`src/rtl/aes_mix_one_column.sv`:
```
// Registered AES MixColumns / InvMixColumns for one 4-byte state column.
// One-cycle latency; out_valid is in_valid delayed by one clock.
module aes_mix_one_column (
  input  logic        clk,
  input  logic        rst_n,
  input  logic        in_valid,
  input  logic        inverse,
  input  logic [31:0] column,
  output logic        out_valid,
  output logic [31:0] mixed_column
);

  logic [7:0]  a0_s, a1_s, a2_s, a3_s;
  logic [31:0] mixed_s;
  logic [31:0] mixed_r;
  logic        valid_r;

  // GF(2^8) doubling modulo x^8+x^4+x^3+x+1
  function automatic logic [7:0] xtime(input logic [7:0] b);
    logic [7:0] red;
    red = b[7] ? 8'h1b : 8'h00;
    return {b[6:0], 1'b0} ^ red;
  endfunction

  // Per-byte mixer; b0 is the byte on the output's own row, b1..b3 follow it cyclically.
  // The inverse matrix equals the forward one plus 4*(b0^b2) plus 8*(b0^b1^b2^b3),
  // so the inverse reuses the forward sum instead of building four full multiplies.
  function automatic logic [7:0] mix_byte(
    input logic [7:0] b0,
    input logic [7:0] b1,
    input logic [7:0] b2,
    input logic [7:0] b3,
    input logic       inv
  );
    logic [7:0] fwd;
    logic [7:0] x4;
    logic [7:0] x8;
    fwd = xtime(b0) ^ xtime(b1) ^ b1 ^ b2 ^ b3;
    x4  = xtime(xtime(b0 ^ b2));
    x8  = xtime(xtime(xtime(b0 ^ b1 ^ b2 ^ b3)));
    return inv ? (fwd ^ x4 ^ x8) : fwd;
  endfunction

  assign a0_s = column[31:24];
  assign a1_s = column[23:16];
  assign a2_s = column[15:8];
  assign a3_s = column[7:0];

  // Same byte circuit on each rotation of the input column
  always_comb begin
    mixed_s = {mix_byte(a0_s, a1_s, a2_s, a3_s, inverse),
               mix_byte(a1_s, a2_s, a3_s, a0_s, inverse),
               mix_byte(a2_s, a3_s, a0_s, a1_s, inverse),
               mix_byte(a3_s, a0_s, a1_s, a2_s, inverse)};
  end

  // Output registers; result held between valid inputs
  always_ff @(posedge clk or negedge rst_n) begin
    if (!rst_n) begin
      valid_r <= 1'b0;
      mixed_r <= 32'h0000_0000;
    end else begin
      valid_r <= in_valid;
      if (in_valid) begin
        mixed_r <= mixed_s;
      end
    end
  end

  assign out_valid    = valid_r;
  assign mixed_column = mixed_r;

endmodule

```
`config.mk`:
```
export PLATFORM = asap7
export DESIGN_NAME = aes_mix_one_column
export DESIGN_NICKNAME = d
export VERILOG_FILES = /design/src/rtl/aes_mix_one_column.sv
export SDC_FILE = /design/constraint.sdc
export NUM_CORES = 1
export LEC_CHECK = 0
export ABC_CLOCK_PERIOD_IN_PS = 283
export BUFFER_PORTS_ARGS = -buffer_cell BUFx4_ASAP7_75t_R
export CAP_MARGIN = 5
export CORE_ASPECT_RATIO = 0.75
export CORE_MARGIN = 3
export CORE_UTILIZATION = 53
export CORNER = TC
export CTS_CLUSTER_DIAMETER = 25
export CTS_CLUSTER_SIZE = 28
export DETAILED_ROUTE_END_ITERATION = 8
export PLACE_DENSITY = 0.79
export SYNTH_ARGS = -nofsm -noshare
export SYNTH_HDL_FRONTEND = slang
export SYNTH_SLANG_ARGS = --single-unit
```
`constraint.sdc`:
```
# times in ps, capacitances in fF
create_clock -name clk -period 283 [get_ports clk]
set_clock_uncertainty 20 [all_clocks]
set_input_delay 28.3 -clock clk [delete_from_list [all_inputs] [get_ports clk]]
set_output_delay 28.3 -clock clk [all_outputs]
set_load 0.5 [all_outputs]
```
==> results of run 1 <==
## flip-flops by register name, indices dropped and copies added (netlist names)
register,flops
mixed_column,32
out_valid,1
## worst max-delay path by stage
stage | startpoint | endpoint | slack (ps)
2_1_floorplan | column[5] | mixed_column[4] | -24
3_3_place_gp | column[6] | mixed_column[4] | -45
3_5_place_dp | column[6] | mixed_column[20] | -50
4_1_cts | column[5] | mixed_column[3] | 11
5_1_grt | column[5] | mixed_column[3] | 6
6_report | column[5] | mixed_column[3] | 8
## cell type report
| class | count | area (sq um) | area share [%] |
|---|---|---|---|
| Multi-Input combinational cell | 319 | 44.1 | 58.2 |
| Inverter | 36 | 1.59 | 2.10 |
| Clock inverter | 2 | 0.160 | 0.212 |
| Tap cell | 64 | 1.87 | 2.46 |
| Sequential cell | 33 | 12.5 | 16.5 |
| Timing Repair Buffer | 142 | 13.5 | 17.8 |
| Tie cell | 33 | 1.44 | 1.90 |
| Clock buffer | 6 | 0.685 | 0.904 |
## cells by family after synthesis
kind of cell | Yosys count
xor gates and xnor gates | 181
and+or+nand+nor | 110
buffers and inverters | 46
DFF | 33
AOI/OAI and AO/OA | 28
other | 1
## report_power, final
part	switching (W)	internal (W)
sequential	0.0000410	0.000220
combinational	0.000274	0.000465
clock	0.0000532	0.0000468
total	0.000368	0.000732
## worst reg2reg max path: cells and delay by family, from the launching register on
| kind | cells | stage delay (ps) |
|---|---|---|
| flip-flops | 1 | 68 |
| AND/OR/NAND/NOR | 2 | 63 |
## per-stage QoR
stage | total power (W) | hold slack, ps
after floorplan | 0.000793 | -12.9
after global placement | 0.000998 | 27.2
after detailed placement | 0.00101 | 28.0
after CTS | 0.00111 | 3.55
after global routing | 0.00114 | 4.29
final | 0.00110 | 5.40
## layer usage
metal	GRT usage [%]	vias to the layer above
M7	0	-
M6	0	0
M5	1.43	0
M4	3.06	47
M3	11.6	181
M2	12.0	2186
M1	-	1548
## synth_stat cells (4+ instances only)
cell,count,area share (%)
AOI21x1,5,0.99
AND2x2,4,0.59
NAND2x1,44,6.5
XNOR2x1,15,4.5
AND3x1,4,0.59
BUFx2,8,0.99
INVx1,36,2.7
AND2x4,4,0.99
XNOR2x2,128,35
OR3x1,32,4.8
XOR2x2,38,10
AND5x2,6,3.0
OA21x2,19,3.3
OA31x2,4,1.5
DFFASRHQNx1,33,21
## repair_timing
item	CTS	global route
endpoints found under the hold margin	36	0
setup endpoints to repair	0	0
hold buffers	4	0
resized for setup	0	0
==> reports/qor.yml, run 1 <==
grt:
  grt_usage_pct: 5.77
  grt_pass1_wl_microns: 2010
  grt_max_degree: 45
  grt_pass1_vias: 3831
  overflow: 0
cts:
  cts_tree: "built"
  h-tree-depth: 2
  root_buffer: "BUFx4"
  cts_sinks: 33
  clk_pin_slew_ps: 22
  clk_latency_ps: 57
  clk_path_buf_depth: 2
  postCtsSetupRepairBufs: 0
  cts_buffers: 5
drt:
  drcViolationCount: 0
  highest_layer: "M5"
  routedWlPerCell_microns: 2.07
  post_drt_via_cell_ratio: 6.24
  dr.first_iter.drc_count: 77
  wl_m2_microns: 472
  vias: 3962
  wl_m3_microns: 622
  wl_m4_microns: 166
  ant_nets: 0
  routed_wl_microns: 1310
  firstDrtPassIters: 4
logic_synthesis:
  yosysSeqAreaShare_pct: 21.2
  synth_flop_cell: "DFFASRHQNx1"
  ys_types: 26
  synthSimpleGateAreaFrac_pct: 19.3
  synthAdderAreaFrac_pct: 0
  synthXorXnorAreaFrac_pct: 49.6
  syn_inst: 399
  synth_seq_cells: 33
  synth_warnings: 1
  syn_area_sq_um: 58.9
  synth_compound_area_share_pct: 5.76
  syn_avg_cell_area_sq_um: 0.148
  synth_comb_area_leader: "XOR/XNOR gates"
  async_reset_ff_share_pct: 100
worst_setup_path:
  r2r_setup_slack_ps: 118
  crit_buf_inv: 2
  r2r-start: "mixed_column[26]"
  critPathSlowestCell: "XNOR2x2"
  cp-start-kind: "input pin"
  worst-path-stages: 9
  cp_slowest_stage_delay_ps: 42
  worstPathArrival_ps: 295
  r2r-end: "mixed_column[26]"
  reg2regPathDepth: 2
  cpLargestDelayFamily: "XOR/XNOR gates"
  crit_type: "input pin to register"
  required_ps: 303
  cp_cell_sequence: "BUFx4 > XNOR2x2 > XNOR2x1 > BUFx3 > XNOR2x2 > AND4x2 > OR4x1 > XNOR2x1 > OA21x2"
  worstPathMaxFanout: 4
  end_kind: "register"
pwr:
  cellLeakagePower_nw: 57.3
  power_density_mw_per_mm2: 14500
  vdd_drop_max_uv: 4200
cells_and_area:
  final.fill_count: 546
  final_cell_area_sq_um: 75.8
  final_util_pct: 72.2
  layout.nets: 606
  antennaDiodeCount: 0
  final_common_cell: "XNOR2x2"
  final_layout_size_suffix_gt1_share_pct: 63.4
  fin_cells: 635
  syn_to_final_growth_pct: 28.6
  layout_common_cells: "128 x XNOR2x2, 73 x BUFx4, 68 x BUFx3"
job:
  cap_violations: 0
die:
  start_util_pct: 56.1
  core_area_sq_um: 105
  dieArea_sq_um: 275
  ios: 69
  die_y_microns: 15.1
  die_w_microns: 18.2
  placementRows: 32
sta:
  finalSetupViolations: 0
  period_minus_slack_ps: 275
  post-route-period-util_pct: 97.1
  layout_setup_ws_ps: 8.08
  tns_ps: 0
  slew_violations: 0
  hold_viol: 0
  rsz0062_at_grt: "false"
  fmax_ghz: 3.64
  slew_headroom_pct: 49.7
  tightest_slew_ps: 161
placed_design:
  post-dp-hpwl_microns: 1130
  portBuffers: 68
  placedCellCount: 623
  post-place-ws_ps: -49.6
  place_area_sq_um: 74.7
  place.gp.congestion: 0.566
hold_path:
  min_path_type: "input pin to register"
  hold_end: "mixed_column[16]"
  hold_path_depth: 4
  hp-start: "in_valid"
outcome:
  outcome: "finished, final reports clean"
No activity file was read; power rests on OpenSTA's default activity.
==> inputs of run 2 (changes only) <==
--- a/config.mk
+++ b/config.mk
@@ -8,3 +8,2 @@
 export ABC_CLOCK_PERIOD_IN_PS = 283
-export BUFFER_PORTS_ARGS = -buffer_cell BUFx4_ASAP7_75t_R
 export CAP_MARGIN = 5
@@ -12,3 +11,3 @@
 export CORE_MARGIN = 3
-export CORE_UTILIZATION = 53
+export CORE_UTILIZATION = 55
 export CORNER = TC
@@ -17,3 +16,4 @@
 export DETAILED_ROUTE_END_ITERATION = 8
-export PLACE_DENSITY = 0.79
+export DONT_BUFFER_PORTS = 1
+export PLACE_DENSITY = 0.76
 export SYNTH_ARGS = -nofsm -noshare
--- a/constraint.sdc
+++ b/constraint.sdc
@@ -5,2 +5,2 @@
 set_output_delay 28.3 -clock clk [all_outputs]
-set_load 0.5 [all_outputs]
+set_load 5 [all_outputs]
==> run 2 against run 1 <==
Net effect: clock power increased by 19%; design area is 13% lower; worst hold slack worse by 2.6 ps; count of clock-buffer cells in the layout grew 2; combinational power is 4.7% lower; critical endpoint is now mixed_column[4]; largest cell class unchanged.
==> reports/qor.yml, run 2 (synthesis results as in run 1) <==
hold_path:
  min_path_type: "input pin to register"  # unchanged
worst_setup_path:
  worstPathMaxFanout: 4  # unchanged
  crit_type: "input pin to register"  # unchanged
  cp-start-kind: "input pin"  # unchanged
  worstPathArrival_ps: 263  # was 295 ps
  required_ps: 301  # was 303 ps
  end_kind: "register"  # unchanged
sta:
  tightest_slew_ps: 156  # was 161 ps
  fmax_ghz: 4.07  # was 3.64 GHz
  hold_viol: 0  # unchanged
  rsz0062_at_grt: "false"  # unchanged
  slew_headroom_pct: 51.3  # was 49.7%
  slew_violations: 0  # unchanged
  period_minus_slack_ps: 246  # was 275 ps
  finalSetupViolations: 0  # unchanged
  post-route-period-util_pct: 86.8  # was 97.1%
drt:
  routed_wl_microns: 1250  # was 1310 microns
  drcViolationCount: 0  # unchanged
  post_drt_via_cell_ratio: 6.74  # was 6.24
  dr.first_iter.drc_count: 72  # was 77
  vias: 3571  # was 3962
  routedWlPerCell_microns: 2.35  # was 2.07 microns
  ant_nets: 0  # unchanged
  firstDrtPassIters: 4  # unchanged
cells_and_area:
  antennaDiodeCount: 0  # unchanged
  final.fill_count: 514  # was 546
  layout.nets: 501  # was 606
  final_layout_size_suffix_gt1_share_pct: 55.2  # was 63.4%
  final_common_cell: "XNOR2x2"  # unchanged
  final_util_pct: 64.1  # was 72.2%
  syn_to_final_growth_pct: 11.7  # was 28.6%
  layout_common_cells: "128 x XNOR2x2, 44 x NAND2x1, 38 x XOR2x2"  # was 128 x XNOR2x2, 73 x BUFx4, 68 x BUFx3
  largest_register_ffs: 32  # unchanged
  regArea_sq_um: 12.5  # unchanged
  multi_input_area_sq_um: 44.1  # unchanged
placed_design:
  place.gp.congestion: 0.554  # was 0.566
  portBuffers: 0  # was 68
  post-dp-hpwl_microns: 1030  # was 1130 microns
die:
  dieArea_sq_um: 269  # was 275 sq um
  die_y_microns: 15.0  # was 15.1 microns
  start_util_pct: 57.4  # was 56.1%
  die_w_microns: 18.0  # was 18.2 microns
  ios: 69  # unchanged
  placementRows: 32  # unchanged
  core_area_sq_um: 103  # was 105 sq um
cts:
  cts_tree: "built"  # unchanged
  clk_pin_slew_ps: 21  # was 22 ps
  h-tree-depth: 2  # unchanged
  cts_resized: 0  # unchanged
  cts_buffers: 5  # unchanged
  clk_path_buf_depth: 2  # unchanged
  cts_sinks: 33  # unchanged
  clk_latency_ps: 56  # was 57 ps
  root_buffer: "BUFx4"  # unchanged
pwr:
  vdd_drop_max_uv: 4170  # was 4200 uV
  cellLeakagePower_nw: 45.4  # was 57.3 nW
  power_density_mw_per_mm2: 16500  # was 14500 mW/mm^2
  power_w: 0.00108  # was 0.00110 W
job:
  cap_violations: 0  # unchanged
outcome:
  outcome: "finished, final reports clean"  # unchanged
grt:
  grt_pass1_wl_microns: 1890  # was 2010 microns
  grt_usage_pct: 5.56  # was 5.77%
  grt_pass1_vias: 3345  # was 3831
  grt_max_degree: 34  # was 45
  overflow: 0  # unchanged
run 2: cell count changes in the layout (fill, tap and decap cells not counted):
cell,previous run,this run
BUFx10,0,1
INVx3,1,0
BUFx3,68,24
INVx4,1,0
BUFx2,4,10
BUFx6f,2,3
BUFx4,73,5
BUFx8,1,2
run 2: worst max-delay path, cell delays in order:
cell,delay [ps]
XNOR2x2,29
XNOR2x2,40
XNOR2x2,31
XNOR2x2,39
XOR2x2,41
AND3x1,29
OA31x2,26
run 2: layout make-up:
cell class,instances,share of cell area (%)
tie,33,2.19
sequential,33,19.0
inverter,36,2.41
multi-input combinational,319,67.0
timing repair buffer,37,4.96
clock buffer,8,1.62
tap,64,2.83
run 2: path summary, 6_finish.rpt:
path	start	to	slack, ps	depth (start not counted)
setup / recovery	column[6]	mixed_column[4]	37	7
hold / removal	column[30]	mixed_column[22]	3	3
setup reg to reg	mixed_column[2]	mixed_column[2]	117	2
hold reg to reg	mixed_column[21]	mixed_column[21]	49	2
max in group asynchronous	rst_n	mixed_column[18]	201	3
min in group asynchronous	rst_n	mixed_column[21]	6	3
run 2: per-stage QoR:
stage               setup WS [ps]  hold WS (ps)  setup TNS, ps  cells  area, sq um
global route                 34.1         0.886              0    530         65.8
global placement            -18.7         -11.5           -232    512         64.0
floorplan                   -24.2         -12.9           -241    431         60.4
detailed placement          -19.5         -11.5           -249    512         64.0
CTS                          39.0        0.0814              0    529         65.8
finish                       37.5          2.80              0    530         65.8
run 2: where the power goes:
part | internal, W | switching [W] | total [W]
sequential | 0.000220 | 0.0000398 | 0.000260
combinational | 0.000362 | 0.000342 | 0.000704
clock | 0.0000701 | 0.0000494 | 0.000119
run 2: routing by layer:
layer  wire (microns)  part of all wire [%]  track usage (%)  up-vias
M7                  0                     0                0        -
M6                  0                     0                0        0
M5                 61                   4.9             1.68        0
M4                161                    13             3.20       45
M3                554                    44             10.2      199
M2                468                    38             12.2     1993
M1                  -                     -                -     1334
run 2: what timing repair did:
item,4_1_cts,5_1_grt
setup buffers,0,0
hold buffers,9,1
endpoints found under the hold margin,51,1
==> inputs of run 3 (changes only) <==
CELL_PAD_IN_SITES_DETAIL_PLACEMENT = 1   (was unset)
CELL_PAD_IN_SITES_GLOBAL_PLACEMENT = 1   (was unset)
CORE_UTILIZATION = 47   (was 55)
PLACE_DENSITY = unset   (was 0.76)
PLACE_DENSITY_LB_ADDON = 0.1   (was unset)
TNS_END_PERCENT = 5   (was unset)
==> run 3 against run 2 <==
Net effect: register-to-register slack worse by 9 ps; design area up 0.33%; worst hold slack worse by 0.69 ps; highest routed layer unchanged; sequential share of layout area decreased by 0.063 points.
==> reports/qor.yml, run 3 (synthesis results as in run 1) <==
drt:
  drcViolationCount: 0  # unchanged
  ant_nets: 0  # unchanged
  dr.first_iter.drc_count: 46  # was 72
  routedWlPerCell_microns: 2.57  # was 2.35 microns
  vias: 3649  # was 3571
  post_drt_via_cell_ratio: 6.73  # was 6.74
  routed_wl_microns: 1390  # was 1250 microns
  firstDrtPassIters: 2  # was 4
grt:
  grt_pass1_wl_microns: 2050  # was 1890 microns
  overflow: 0  # unchanged
  grt_max_degree: 40  # was 34
  grt_usage_pct: 5.59  # was 5.56%
  grt_pass1_vias: 3407  # was 3345
worst_setup_path:
  required_ps: 304  # was 301 ps
  crit_buf_inv: 1  # was 0
  cp_cell_sequence: "XNOR2x2 > XOR2x2 > XNOR2x1 > XNOR2x1 > AND2x4 > OR3x1 > AND5x2 > BUFx2"  # was XNOR2x2 > XNOR2x2 > XNOR2x2 > XNOR2x2 > XOR2x2 > AND3x1 > OA31x2
  crit_type: "input pin to register"  # unchanged
  cp-start-kind: "input pin"  # unchanged
  cp_slowest_stage_delay_ps: 41  # about the same
  critPathSlowestCell: "XOR2x2"  # unchanged
  worstPathMaxFanout: 5  # was 4
  cpLargestDelayFamily: "XOR/XNOR gates"  # unchanged
  cp_common_cell: "XNOR2x1"  # was XNOR2x2
  worstPathArrival_ps: 274  # was 263 ps
  end_kind: "register"  # unchanged
sta:
  rsz0062_at_grt: "false"  # unchanged
  slew_violations: 0  # unchanged
  slew_headroom_pct: 46.4  # was 51.3%
  fmax_ghz: 3.95  # was 4.07 GHz
  period_minus_slack_ps: 253  # was 246 ps
  hold_viol: 0  # unchanged
  tightest_slew_ps: 171  # was 156 ps
  layout_setup_ws_ps: 29.8  # was 37.5 ps
  whs_ps: 2.11  # was 2.80 ps
  post-route-period-util_pct: 89.5  # was 86.8%
  finalSetupViolations: 0  # unchanged
cells_and_area:
  layout_common_cells: "128 x XNOR2x2, 44 x NAND2x1, 38 x XOR2x2"  # unchanged
  multi_input_area_sq_um: 44.0  # was 44.1 sq um
  layout.nets: 507  # was 501
  syn_to_final_growth_pct: 12.1  # was 11.7%
  final.fill_count: 813  # was 514
  regArea_sq_um: 12.5  # unchanged
  antennaDiodeCount: 0  # unchanged
  final_common_cell: "XNOR2x2"  # unchanged
  final_util_pct: 54.4  # was 64.1%
  largest_register_ffs: 32  # unchanged
  final_layout_size_suffix_gt1_share_pct: 55.7  # was 55.2%
die:
  dieArea_sq_um: 297  # was 269 sq um
  ios: 69  # unchanged
  start_util_pct: 48.5  # was 57.4%
  core_area_sq_um: 121  # was 103 sq um
  placementRows: 35  # was 32
  die_y_microns: 15.7  # was 15.0 microns
  die_w_microns: 18.9  # was 18.0 microns
placed_design:
  post-dp-hpwl_microns: 1120  # was 1030 microns
  portBuffers: 0  # unchanged
  place.gp.congestion: 0.552  # was 0.554
  post-place-ws_ps: -22.7  # was -19.5 ps
outcome:
  outcome: "finished, final reports clean"  # unchanged
cts:
  cts_hold_buf: 15  # was 9
  root_buffer: "BUFx4"  # unchanged
  postCtsSetupRepairBufs: 0  # unchanged
  cts_tree: "built"  # unchanged
  h-tree-depth: 2  # unchanged
  cts_buffers: 5  # unchanged
  cts_sinks: 33  # unchanged
  clk_pin_slew_ps: 25  # was 21 ps
  clk_latency_ps: 57  # was 56 ps
  clk_path_buf_depth: 2  # unchanged
  cts_resized: 0  # unchanged
pwr:
  power_density_mw_per_mm2: 16100  # was 16500 mW/mm^2
  vdd_drop_max_uv: 3690  # was 4170 uV
  cellLeakagePower_nw: 45.3  # was 45.4 nW
job:
  cap_violations: 0  # unchanged
hold_path:
  min_path_type: "input pin to asynchronous set/reset pin"  # was input pin to register
## run 3: cell count changes in the layout (fill, tap and decap cells not counted), sizes merged
cell,before,now
INV,36,39
BUF,45,48
## run 3: final timing paths
| check | startpoint | end | slack, ps | cells after the start |
|---|---|---|---|---|
| worst max-delay path | column[7] | mixed_column[22] | 30 | 8 |
| worst min-delay path | rst_n | mixed_column[14] | 2 | 3 |
| worst max register to register | mixed_column[22] | mixed_column[22] | 109 | 3 |
| worst min register to register | mixed_column[21] | mixed_column[21] | 48 | 2 |
| max in group asynchronous | rst_n | mixed_column[8] | 193 | 3 |
| min in group clk | in_valid | mixed_column[11] | 5 | 3 |
## run 3: final cells by class
type                            instances  area share, %
Inverter                               36           2.41
Multi-Input combinational cell        319           66.7
Sequential cell                        33           18.9
Timing Repair Buffer                   43           5.54
Clock buffer                            5          0.773
Tie cell                               33           2.19
Clock inverter                          3          0.397
Tap cell                               70           3.09
## run 3: worst register-to-register path: stages (launching register included)
cell and delay [ps]:
DFFASRHQNx1 67, NAND2x1 21, AND5x2 34, BUFx2 18
## run 3: metrics by stage
step / total power [W] / cell area [sq um] / TNS, ps / cells
finish: 0.00106 / 66.0 / 0 / 542
global route: 0.00111 / 66.0 / 0 / 542
CTS: 0.00108 / 66.0 / 0 / 542
detailed placement: 0.000969 / 64.2 / -348 / 519
global placement: 0.000965 / 64.2 / -301 / 519
floorplan: 0.000891 / 60.3 / -288 / 431
## run 3: report_power, final
group	internal, W	switching [W]	leakage, nW
Combinational	0.000361	0.000345	38.2
Sequential	0.000220	0.0000408	6.18
Clock	0.0000374	0.0000586	0.904
Total	0.000618	0.000444	45.3
## run 3: metal layers
metal,vias to the layer above,wire [microns],share of wire [%],global-route usage [%]
M5,0,76,5.5,1.83
M2,2068,548,39,11.9
M7,-,0,0,0
M6,0,0,0,0
M3,173,619,44,10.5
M4,56,148,11,3.01
M1,1352,-,-,-
